--- config.mk ---
export PLATFORM = ihp-sg13g2
export DESIGN_NAME = counter_run_ctrl_flat
export DESIGN_NICKNAME = d
export VERILOG_FILES = /design/src/rtl/counter_run_ctrl_if.sv /design/src/rtl/counter_run_ctrl.sv /design/src/flat_wrapper.sv
export SDC_FILE = /design/constraint.sdc
export NUM_CORES = 1
export LEC_CHECK = 0
export ABC_CLOCK_PERIOD_IN_PS = 1700
export BUFFER_PORTS_ARGS = -buffer_cell sg13g2_buf_2
export CAP_MARGIN = 20
export CORE_AREA = 24 24 87 90
export CTS_CLUSTER_SIZE = 8
export DETAILED_ROUTE_END_ITERATION = 7
export DIE_AREA = 0 0 111 114
export PLACE_DENSITY = 0.66
export SLEW_MARGIN = 40
export SYNTH_ARGS = -nofsm -noshare
export SYNTH_HDL_FRONTEND = slang
export SYNTH_SLANG_ARGS = --single-unit
--- constraint.sdc ---
create_clock -name clk -period 1.7 [get_ports clk]
set_input_delay 0.17 -clock clk [delete_from_list [all_inputs] [get_ports clk]]
set_output_delay 0.17 -clock clk [all_outputs]
set_load 0.02 [all_outputs]
--- src/rtl/counter_run_ctrl_if.sv ---
// Command/status bundle for counter_run_ctrl: a valid/ready command channel
// plus the count and status flags the sequencer publishes.
// slave = the sequencer; master = the software-facing controller driving commands.
interface counter_run_ctrl_if #(
    parameter int WIDTH = 3,
    parameter int PRE_W = 4
);
    logic             cmd_valid;
    logic             cmd_ready;
    logic [1:0]       cmd_op;
    logic [WIDTH-1:0] cmd_limit;
    logic [PRE_W-1:0] cmd_prescale;
    logic             cmd_periodic;
    logic [WIDTH-1:0] count;
    logic             busy;
    logic             paused;
    logic             done;
    logic             err;

    modport slave (
        input  cmd_valid, cmd_op, cmd_limit, cmd_prescale, cmd_periodic,
        output cmd_ready, count, busy, paused, done, err
    );

    modport master (
        output cmd_valid, cmd_op, cmd_limit, cmd_prescale, cmd_periodic,
        input  cmd_ready, count, busy, paused, done, err
    );
endinterface

--- src/rtl/counter_run_ctrl.sv ---
// Purpose: run-control sequencer owning a prescaled WIDTH-bit counter; START/STOP/PAUSE/RESUME commands.
// Latency: command effect visible next cycle; done/err are registered one-cycle pulses.
// Backpressure: cmd_ready is low only during the single DONE cycle; a held command is taken the cycle after.
// Ports: clk, rst_n (async active-low); bus (slave modport) carries the command channel,
//        count, busy, paused, done and err.
module counter_run_ctrl #(
    parameter int WIDTH = 3,
    parameter int PRE_W = 4
) (
    input  logic                 clk,
    input  logic                 rst_n,
    counter_run_ctrl_if.slave    bus
);
    localparam logic [1:0] OP_START  = 2'b00;
    localparam logic [1:0] OP_STOP   = 2'b01;
    localparam logic [1:0] OP_PAUSE  = 2'b10;
    localparam logic [1:0] OP_RESUME = 2'b11;

    typedef enum logic [1:0] {
        S_IDLE  = 2'b00,
        S_RUN   = 2'b01,
        S_PAUSE = 2'b10,
        S_DONE  = 2'b11
    } state_t;

    state_t           state;
    logic [WIDTH-1:0] count;
    logic [PRE_W-1:0] pre_cnt;
    logic [WIDTH-1:0] limit_q;
    logic [PRE_W-1:0] prescale_q;
    logic             periodic_q;
    logic             done;
    logic             err;

    logic             ready;
    logic             accept;

    assign ready  = (state != S_DONE);
    assign accept = bus.cmd_valid && ready;

    assign bus.cmd_ready = ready;
    assign bus.busy      = (state == S_RUN) || (state == S_PAUSE);
    assign bus.paused    = (state == S_PAUSE);
    assign bus.count     = count;
    assign bus.done      = done;
    assign bus.err       = err;

    always_ff @(posedge clk or negedge rst_n) begin
        if (!rst_n) begin
            state      <= S_IDLE;
            count      <= '0;
            pre_cnt    <= '0;
            limit_q    <= '0;
            prescale_q <= '0;
            periodic_q <= 1'b0;
            done       <= 1'b0;
            err        <= 1'b0;
        end else begin
            done <= 1'b0;
            err  <= 1'b0;

            if (state == S_DONE) begin
                // DONE never accepts a command and always falls back to IDLE.
                state <= S_IDLE;
            end else if (accept) begin
                // An accepted command wins over a tick in the same cycle; that tick is dropped,
                // so pre_cnt stays at prescale and the tick fires on the next RUN cycle.
                unique case (bus.cmd_op)
                    OP_START: begin
                        limit_q    <= bus.cmd_limit;
                        prescale_q <= bus.cmd_prescale;
                        periodic_q <= bus.cmd_periodic;
                        count      <= '0;
                        pre_cnt    <= '0;
                        state      <= S_RUN;
                    end
                    OP_STOP: begin
                        pre_cnt <= '0;
                        state   <= S_IDLE;
                    end
                    OP_PAUSE: begin
                        if (state == S_RUN) state <= S_PAUSE;
                        else                err   <= 1'b1;
                    end
                    OP_RESUME: begin
                        if (state == S_PAUSE) state <= S_RUN;
                        else                  err   <= 1'b1;
                    end
                    default: ;
                endcase
            end else if (state == S_RUN) begin
                if (pre_cnt == prescale_q) begin
                    pre_cnt <= '0;
                    if (count != limit_q) begin
                        count <= count + WIDTH'(1);
                    end else begin
                        // Terminal count: count never passes limit, so no wrap is possible.
                        done <= 1'b1;
                        if (periodic_q) count <= '0;
                        else            state <= S_DONE;
                    end
                end else begin
                    pre_cnt <= pre_cnt + PRE_W'(1);
                end
            end
        end
    end
endmodule

--- src/flat_wrapper.sv ---
// flat-port wrapper written by rule: the top's interface ports become plain ports
module counter_run_ctrl_flat 
#(
    parameter int WIDTH = 3,
    parameter int PRE_W = 4
)
  (clk, rst_n, bus_cmd_valid, bus_cmd_op, bus_cmd_limit, bus_cmd_prescale, bus_cmd_periodic, bus_cmd_ready, bus_count, bus_busy, bus_paused, bus_done, bus_err);
  counter_run_ctrl_if #(.WIDTH(WIDTH), .PRE_W(PRE_W)) bus_i ();
  input  logic clk;
  input  logic rst_n;
  input wire logic [$bits(bus_i.cmd_valid)-1:0] bus_cmd_valid;
  input wire logic [$bits(bus_i.cmd_op)-1:0] bus_cmd_op;
  input wire logic [$bits(bus_i.cmd_limit)-1:0] bus_cmd_limit;
  input wire logic [$bits(bus_i.cmd_prescale)-1:0] bus_cmd_prescale;
  input wire logic [$bits(bus_i.cmd_periodic)-1:0] bus_cmd_periodic;
  output wire logic [$bits(bus_i.cmd_ready)-1:0] bus_cmd_ready;
  output wire logic [$bits(bus_i.count)-1:0] bus_count;
  output wire logic [$bits(bus_i.busy)-1:0] bus_busy;
  output wire logic [$bits(bus_i.paused)-1:0] bus_paused;
  output wire logic [$bits(bus_i.done)-1:0] bus_done;
  output wire logic [$bits(bus_i.err)-1:0] bus_err;
  assign bus_i.cmd_valid = bus_cmd_valid;
  assign bus_i.cmd_op = bus_cmd_op;
  assign bus_i.cmd_limit = bus_cmd_limit;
  assign bus_i.cmd_prescale = bus_cmd_prescale;
  assign bus_i.cmd_periodic = bus_cmd_periodic;
  assign bus_cmd_ready = bus_i.cmd_ready;
  assign bus_count = bus_i.count;
  assign bus_busy = bus_i.busy;
  assign bus_paused = bus_i.paused;
  assign bus_done = bus_i.done;
  assign bus_err = bus_i.err;
  counter_run_ctrl #(.WIDTH(WIDTH), .PRE_W(PRE_W)) u_core (.clk(clk), .rst_n(rst_n), .bus(bus_i));
endmodule
==> results of run 1 <==
cell type report:
type,count,area (µm²),area share (%)
clock buffers,5,45.36,2.250
inverters,4,21.77,1.080
multi-input cells,71,816.5,40.50
clock inverters,1,5.443,0.2700
flip-flops and latches,19,930.8,46.17
repair buffers,22,196.0,9.721
state kept, by name, summed over array words and instances (netlist names):
signal	count
u_core.bus.err	1
u_core.periodic_q	1
u_core.state	2
u_core.prescale_q	4
u_core.bus.count	3
u_core.limit_q	3
u_core.pre_cnt	4
u_core.bus.done	1
power by group through the flow:
stage	sequential [mW]	combinational, mW	clock [mW]
2_1_floorplan	0.883	0.283	0
3_3_place_gp	0.888	0.397	0
3_5_place_dp	0.896	0.413	0
4_1_cts	0.886	0.415	0.159
5_1_grt	0.898	0.455	0.180
6_report	0.885	0.407	0.154
cells in the mapped netlist, drive strengths merged:
| cell type | count |
|---|---|
| a21oi | 4 |
| a221oi | 1 |
| a22oi | 1 |
| and2 | 1 |
| and3 | 1 |
| dfrbpq | 19 |
| inv | 4 |
| mux2 | 11 |
| nand2 | 12 |
| nand2b | 1 |
| nand3 | 4 |
| nand4 | 2 |
| nor2 | 9 |
| nor2b | 4 |
| nor4 | 1 |
| o21ai | 3 |
| or2 | 1 |
| or3 | 1 |
| or4 | 1 |
| xnor2 | 4 |
| xor2 | 9 |
how the worst max path moves through the flow:
stage                                                  to  slack [ns]                     startpoint
after floorplan           u_core.bus.count[1]$_DFFE_PN0P_        0.62    u_core.state[0]$_DFFE_PN0P_
after global placement    u_core.bus.count[2]$_DFFE_PN0P_        0.60  u_core.pre_cnt[0]$_DFFE_PN0P_
after detailed placement  u_core.bus.count[2]$_DFFE_PN0P_        0.55  u_core.pre_cnt[0]$_DFFE_PN0P_
after CTS                 u_core.bus.count[2]$_DFFE_PN0P_        0.53  u_core.pre_cnt[0]$_DFFE_PN0P_
after global routing      u_core.bus.count[2]$_DFFE_PN0P_        0.44  u_core.pre_cnt[0]$_DFFE_PN0P_
final                     u_core.bus.count[2]$_DFFE_PN0P_        0.53  u_core.pre_cnt[0]$_DFFE_PN0P_
critical path, stage by stage (launching register included):
cell,delay (ns)
dfrbpq_1,0.23
xor2_1,0.13
nor4_2,0.21
a22oi_1,0.22
or4_1,0.24
nand3_1,0.04
per-stage QoR:
stage,hold slack (ns),setup slack [ns]
global route,0.1424,0.4368
CTS,0.1608,0.5284
global placement,0.3189,0.5955
floorplan,0.2479,0.6152
finish,0.1675,0.5255
detailed placement,0.3260,0.5465
kinds of logic (layout without fill, tap and decap cells):
group | Yosys count | after routing | share of synthesized area, %
flops | 19 | 19 | 52.62
compound gates | 9 | 9 | 5.024
xor+xnor | 13 | 13 | 10.67
mux | 11 | 11 | 11.38
buf+inv | 4 | 32 | 1.231
simple gates | 38 | 38 | 19.08
routing by layer:
metal | GRT usage [%] | routed length (µm) | vias to the layer above
Metal4 | 0 | 60 | 0
Metal2 | 10.34 | 1746 | 320
Metal1 | - | - | 391
Metal3 | 5.428 | 1303 | 12
Metal5 | 0 | 0 | -
==> reports/results.md, run 1 <==
| Group | Metric | Value |
|---|---|---|
| floorplan | Area of the die | 12650 µm² |
| sta | Maximum clock frequency | 851.4 MHz |
| power and ir drop | Sequential Power Share | 61.2% |
| setup path | Sort of element at the end of the critical path | flop |
| cts | Clock latency reported for the late side of the worst-skew pair | 0.19 ns |
| setup path | Critical setup path kind | flop to flop |
| placement | Port Buffers | 20 |
| drt | Iter 0 DRT Violations | 83 |
| sta | Slew Limit Fails | 0 |
| sta | Pin slew with the least headroom to its limit | 0.3100 ns |
| global routing | Antenna violations before repair | 0 |
| floorplan | Tap cells | 0 |
| cts | Post-cts resize count | 0 |
| setup path | Worst reg2reg path endpoint | u_core.bus.count[2]$_DFFE_PN0P_ |
| yosys | Area of the mapped netlist | 1769 µm² |
| flow run | Max Cap Violations | 0 |
| yosys | Mapped Cells | 94 |
| final layout | Count of antenna diodes in the layout | 0 |
| sta | Worst clock skew | 0.01032 ns |
| final layout | Fraction of layout cells with a size suffix above 1 | 22.95% |
| global routing | Total track usage | 3.772% |
| global routing | Total gr overflow | 0 |
| cts | CTS max path bufs | 2 |
| worst hold path | Launch instance of the worst min-delay path | bus_cmd_prescale[0] |
| sta | Fin crit share | 69.09% |
| cts | Clock Pin Slew Worst Setup and Hold Paths | 0.06 ns |
| sta | Hold Vio Cnt, Final | 0 |
| yosys | Number of unique standard cell types used by synthesis | 22 |
| final layout | Count of fill cells added during filler insertion | 211 |
| drt | Vias per cell | 5.926 |
| final layout | Most frequent cells in the layout | buf_2 (25), dfrbpq_1 (19), nand2_1 (12), mux2_1 (10) |
| drt | Antenna-violating nets left | 0 |
| power and ir drop | Internal cell power | 1.052 mW |
| global routing | First-pass GRT wire length | 4.996 mm |
| yosys | Number of warnings issued by yosys | 1 |
| power and ir drop | Cell leakage power | 122.6 nW |
| drt | DR DRC count | 0 |
| sta | Clock period minus final worst setup slack | 1.175 ns |
| setup path | CP arrival | 1.26 ns |
| floorplan | Core box area | 3803 µm² |
| cts | CTS tree | built |
| placement | Area of placed instances | 1965 µm² |
| setup path | Worst reg-to-reg path cell count | 5 |
| global routing | Number of global-route vias before repair | 765 |
| power and ir drop | Switch Pwr | 0.3943 mW |
| yosys | Synthesized net count | 107 |
| floorplan | Starting utilization of the core area | 46.52% |
| worst hold path | WHS Endpoint | u_core.prescale_q[0]$_DFFE_PN0P_ |
| sta | Number of max-fanout violations in the final report | 0 |
| power and ir drop | Worst vdd rail ir drop | 3.507 mV |
| final layout | Fin util | 53.01% |
| placement | Last weighted congestion value of the routability-driven placer | 0.4989 |
| sta | Max transition margin | 87.64% |
| cts | CTS H-tree lvls | 2 |
| yosys | Average footprint of a synthesized cell | 18.82 µm² |
| setup path | Crit path max fanout | 5 |
| placement | Post-detailed-placement half-perimeter wirelength | 2.528 mm |
| setup path | Internal reg-to-reg setup slack | 0.53 ns |
| worst hold path | Hold Path Cell Cnt | 2 |
| drt | Length of the first detailed-routing pass in iterations | 4 |
| sta | Number of setup violations in the final report | 0 |
| global routing | Maximum number of pins on one net before global-route repair | 9 |
| final layout | Most frequent standard cell in the layout excluding fill and tap cells | buf_2 |
| cts | Clock root cell | buf_2 |
| drt | Vias post-DR | 723 |
| cts | Num CTS Buffers | 5 |
| yosys | Register area share after synthesis | 52.62% |
| power and ir drop | Clock network fraction of design power | 10.7% |
| power and ir drop | Pwr dens | 717.7 nW/µm² |
| yosys | Cell types occupying the most area after synthesis | dfrbpq_1 (53%), mux2_1 (10%), xor2_1 (7.4%), nand2_1 (4.9%), nor2_1 (3.7%) |
| floorplan | Cell Rows | 16 |
| cts | Hold buffers post-CTS | 0 |
| floorplan | Horiz. Die Dim | 111 µm |
| cts | Clock sink total | 19 |
| yosys | Post-synthesis register bit count | 19 |
| yosys | Share of Yosys cell area claimed by the top area cell type | 52.62% |
| final layout | Final cell area excluding filler cells | 2016 µm² |
| cts | Setup repair bufs after CTS | 0 |
| setup path | Startpoint kind of the worst setup timing path | flop |
| sta | RSZ-0062 raised after global routing | false |
| final layout | Non-filler cells, final | 122 |
| floorplan | Number of primary I/O pins | 21 |
| setup path | Req. time, crit path | 1.78 ns |
| power and ir drop | Final total power | 1.447 mW |
| yosys | Library cell occupying the most area in the post-synthesis netlist | dfrbpq_1 |
| drt | Average detailed-routed wire length per instance | 25.48 µm |
| sta | Post-Route Setup TNS | 0 ns |
| setup path | Worst R2R Start | u_core.pre_cnt[0]$_DFFE_PN0P_ |
| placement | Total placed cells including tap cells | 116 |
| final layout | Number of nets in the layout | 136 |
| final layout | Area growth, synth to finish | 13.95% |
| power and ir drop | Proportion of total power due to net switching | 27.26% |
| worst hold path | Hold crit path type | primary input to flop |
| power and ir drop | Comb power frac | 28.2% |
| drt | Wirelength, routed | 3.109 mm |
| status | Result of the run | finished, final reports clean |
| floorplan | Die Ht | 114 µm |
Power figures use the tool's default switching activity.
==> run 2, diff against run 1 <==
--- a/config.mk
+++ b/config.mk
@@ -5,7 +5,7 @@
 export SDC_FILE = /design/constraint.sdc
 export NUM_CORES = 1
 export LEC_CHECK = 0
-export ABC_CLOCK_PERIOD_IN_PS = 1700
+export ABC_CLOCK_PERIOD_IN_PS = 1200
 export BUFFER_PORTS_ARGS = -buffer_cell sg13g2_buf_2
 export CAP_MARGIN = 20
 export CORE_AREA = 24 24 87 90
==> constraint.sdc (replaced) <==
create_clock -name clk -period 1.2 [get_ports clk]
set_input_delay 0.12 -clock clk [delete_from_list [all_inputs] [get_ports clk]]
set_output_delay 0.12 -clock clk [all_outputs]
set_load 0.02 [all_outputs]
==> reports/results.md, run 2 (synthesized netlist as in run 1, its figures left out) <==
| Group | Metric | Value | Change |
|---|---|---|---|
| floorplan | Tap cells | 0 | unchanged |
| placement | Last weighted congestion value of the routability-driven placer | 0.4958 | was 0.4989 |
| cts | CTS tree | built | unchanged |
| placement | Total placed cells including tap cells | 118 | was 116 |
| setup path | Startpoint kind of the worst setup timing path | flop | unchanged |
| cts | Clock sink total | 19 | unchanged |
| final layout | Fraction of layout cells with a size suffix above 1 | 23.20% | was 22.95% |
| sta | RSZ-0062 raised after global routing | false | unchanged |
| cts | Clock Pin Slew Worst Setup and Hold Paths | 0.06 ns | about the same |
| placement | Post-detailed-placement half-perimeter wirelength | 2.305 mm | was 2.528 mm |
| power and ir drop | Final total power | 2.042 mW | was 1.447 mW |
| power and ir drop | Sequential Power Share | 61.0% | was 61.2% |
| sta | Worst clock skew | 0.01168 ns | was 0.01032 ns |
| final layout | Area growth, synth to finish | 15.38% | was 13.95% |
| sta | Final worst slack | 0.08566 ns | was 0.5255 ns |
| drt | Iter 0 DRT Violations | 126 | was 83 |
| flow run | Max Cap Violations | 0 | unchanged |
| final layout | Most frequent cells in the layout | buf_2 (25), dfrbpq_1 (19), nand2_1 (11), mux2_1 (10) | was buf_2 (25), dfrbpq_1 (19), nand2_1 (12), mux2_1 (10) |
| global routing | First-pass GRT wire length | 4.744 mm | was 4.996 mm |
| power and ir drop | Pwr dens | 1000 nW/µm² | was 717.7 nW/µm² |
| power and ir drop | Comb power frac | 28.7% | was 28.2% |
| final layout | Number of nets in the layout | 139 | was 136 |
| floorplan | Area of the die | 12650 µm² | unchanged |
| cts | CTS max path bufs | 2 | unchanged |
| final layout | Regs by FF count | u_core.pre_cnt x4, u_core.prescale_q x4 | unchanged |
| sta | Fin crit share | 92.86% | was 69.09% |
| drt | Average detailed-routed wire length per instance | 22.96 µm | was 25.48 µm |
| floorplan | Starting utilization of the core area | 46.52% | unchanged |
| final layout | Non-filler cells, final | 125 | was 122 |
| global routing | Total gr overflow | 0 | unchanged |
| floorplan | Cell Rows | 16 | unchanged |
| floorplan | Core box area | 3803 µm² | unchanged |
| drt | Vias per cell | 5.848 | was 5.926 |
| power and ir drop | Proportion of total power due to net switching | 26.52% | was 27.26% |
| sta | Number of max-fanout violations in the final report | 0 | unchanged |
| final layout | Most frequent standard cell in the layout excluding fill and tap cells | buf_2 | unchanged |
| setup path | Crit path max fanout | 5 | unchanged |
| setup path | Critical setup path kind | flop to flop | unchanged |
| placement | DP Worst Slack | 0.07859 ns | was 0.5465 ns |
| drt | Vias post-DR | 731 | was 723 |
| sta | Pin slew with the least headroom to its limit | 0.2275 ns | was 0.3100 ns |
| sta | Hold Vio Cnt, Final | 0 | unchanged |
| floorplan | Die Ht | 114 µm | unchanged |
| sta | Clock period minus final worst setup slack | 1.114 ns | was 1.175 ns |
| floorplan | Horiz. Die Dim | 111 µm | unchanged |
| setup path | Sort of element at the end of the critical path | flop | unchanged |
| floorplan | Number of primary I/O pins | 21 | unchanged |
| drt | Wirelength, routed | 2.870 mm | was 3.109 mm |
| global routing | Maximum number of pins on one net before global-route repair | 9 | unchanged |
| cts | Hold buffers post-CTS | 0 | unchanged |
| drt | DR DRC count | 0 | unchanged |
| cts | Clock root cell | buf_2 | unchanged |
| placement | Port Buffers | 20 | unchanged |
| power and ir drop | Worst vdd rail ir drop | 8.272 mV | was 3.507 mV |
| drt | Length of the first detailed-routing pass in iterations | 4 | unchanged |
| final layout | Fin util | 53.67% | was 53.01% |
| global routing | Antenna violations before repair | 0 | unchanged |
| cts | CTS H-tree lvls | 2 | unchanged |
| sta | Post-Route Setup TNS | 0 ns | unchanged |
| cts | Num CTS Buffers | 5 | unchanged |
| power and ir drop | Internal cell power | 1.500 mW | was 1.052 mW |
| sta | Number of setup violations in the final report | 0 | unchanged |
| sta | Max transition margin | 90.93% | was 87.64% |
| power and ir drop | Switch Pwr | 0.5415 mW | was 0.3943 mW |
| cts | Clock latency reported for the late side of the worst-skew pair | 0.18 ns | was 0.19 ns |
| power and ir drop | Cell leakage power | 116.6 nW | was 122.6 nW |
| status | Result of the run | finished, final reports clean | unchanged |
| drt | Antenna-violating nets left | 0 | unchanged |
| global routing | Number of global-route vias before repair | 784 | was 765 |
| sta | Maximum clock frequency | 897.4 MHz | was 851.4 MHz |
| final layout | Count of antenna diodes in the layout | 0 | unchanged |
| global routing | Total track usage | 3.484% | was 3.772% |
| setup path | Req. time, crit path | 1.26 ns | was 1.78 ns |
| worst hold path | Hold crit path type | primary input to flop | unchanged |
| setup path | CP arrival | 1.17 ns | was 1.26 ns |
| sta | Slew Limit Fails | 0 | unchanged |
| power and ir drop | Clock network fraction of design power | 10.4% | was 10.7% |
run 2: changes by cell type in the layout (fill, tap and decap cells not counted), sizes merged:
cell and change:
buf +3
run 2: through the flow:
stage | instance area (µm²) | hold slack (ns)
6_report | 2041 | 0.1253
5_1_grt | 2041 | 0.1048
4_1_cts | 2030 | 0.1184
3_5_place_dp | 1980 | 0.3139
3_3_place_gp | 1980 | 0.3133
2_1_floorplan | 1769 | 0.1979
run 2: power by group through the flow:
| stage | Sequential [mW] | Combinational [mW] | Clock [mW] |
|---|---|---|---|
| floorplan | 1.25 | 0.401 | 0 |
| CTS | 1.25 | 0.590 | 0.221 |
| finish | 1.24 | 0.585 | 0.212 |
| detailed placement | 1.26 | 0.587 | 0 |
| global placement | 1.26 | 0.576 | 0 |
| global route | 1.27 | 0.655 | 0.253 |
run 2: repair_timing:
action                     CTS  global route
hold endpoints to repair     0             0
setup endpoints to repair    0            11
gates resized for setup      0             1
setup buffers                0             1
run 2: layout make-up:
type,count,area (µm²)
repair buffers,25,217.7
clock inverters,1,5.443
inverters,4,21.77
flip-flops and latches,19,930.8
multi-input cells,71,820.1
fillers,231,1762
clock buffers,5,45.36
run 2: path summary, 6_finish.rpt:
kind,from,to,slack (ns),cells after the start
worst max-delay path,u_core.pre_cnt[0]$_DFFE_PN0P_,u_core.bus.count[2]$_DFFE_PN0P_,0.09,5
worst min-delay path,bus_cmd_valid,u_core.state[0]$_DFFE_PN0P_,0.13,2
worst max register to register,u_core.pre_cnt[0]$_DFFE_PN0P_,u_core.bus.count[2]$_DFFE_PN0P_,0.09,5
worst min register to register,u_core.prescale_q[2]$_DFFE_PN0P_,u_core.prescale_q[2]$_DFFE_PN0P_,0.33,1
max in group asynchronous,rst_n,u_core.limit_q[2]$_DFFE_PN0P_,0.77,2
min in group asynchronous,rst_n,u_core.prescale_q[1]$_DFFE_PN0P_,0.14,1
run 2: worst max-delay path: stages (launching register included):
cell and delay [ns]:
dfrbpq_1 0.24, xor2_1 0.13, nor4_2 0.18, a22oi_1 0.17, or4_1 0.23, nand3_1 0.04
run 2: metal layers:
| layer | routed length, µm | up-vias | global-route usage (%) |
|---|---|---|---|
| Metal5 | 0 | - | 0 |
| Metal4 | 34 | 0 | 0 |
| Metal3 | 1368 | 8 | 5.797 |
| Metal2 | 1467 | 326 | 8.484 |
| Metal1 | - | 397 | - |
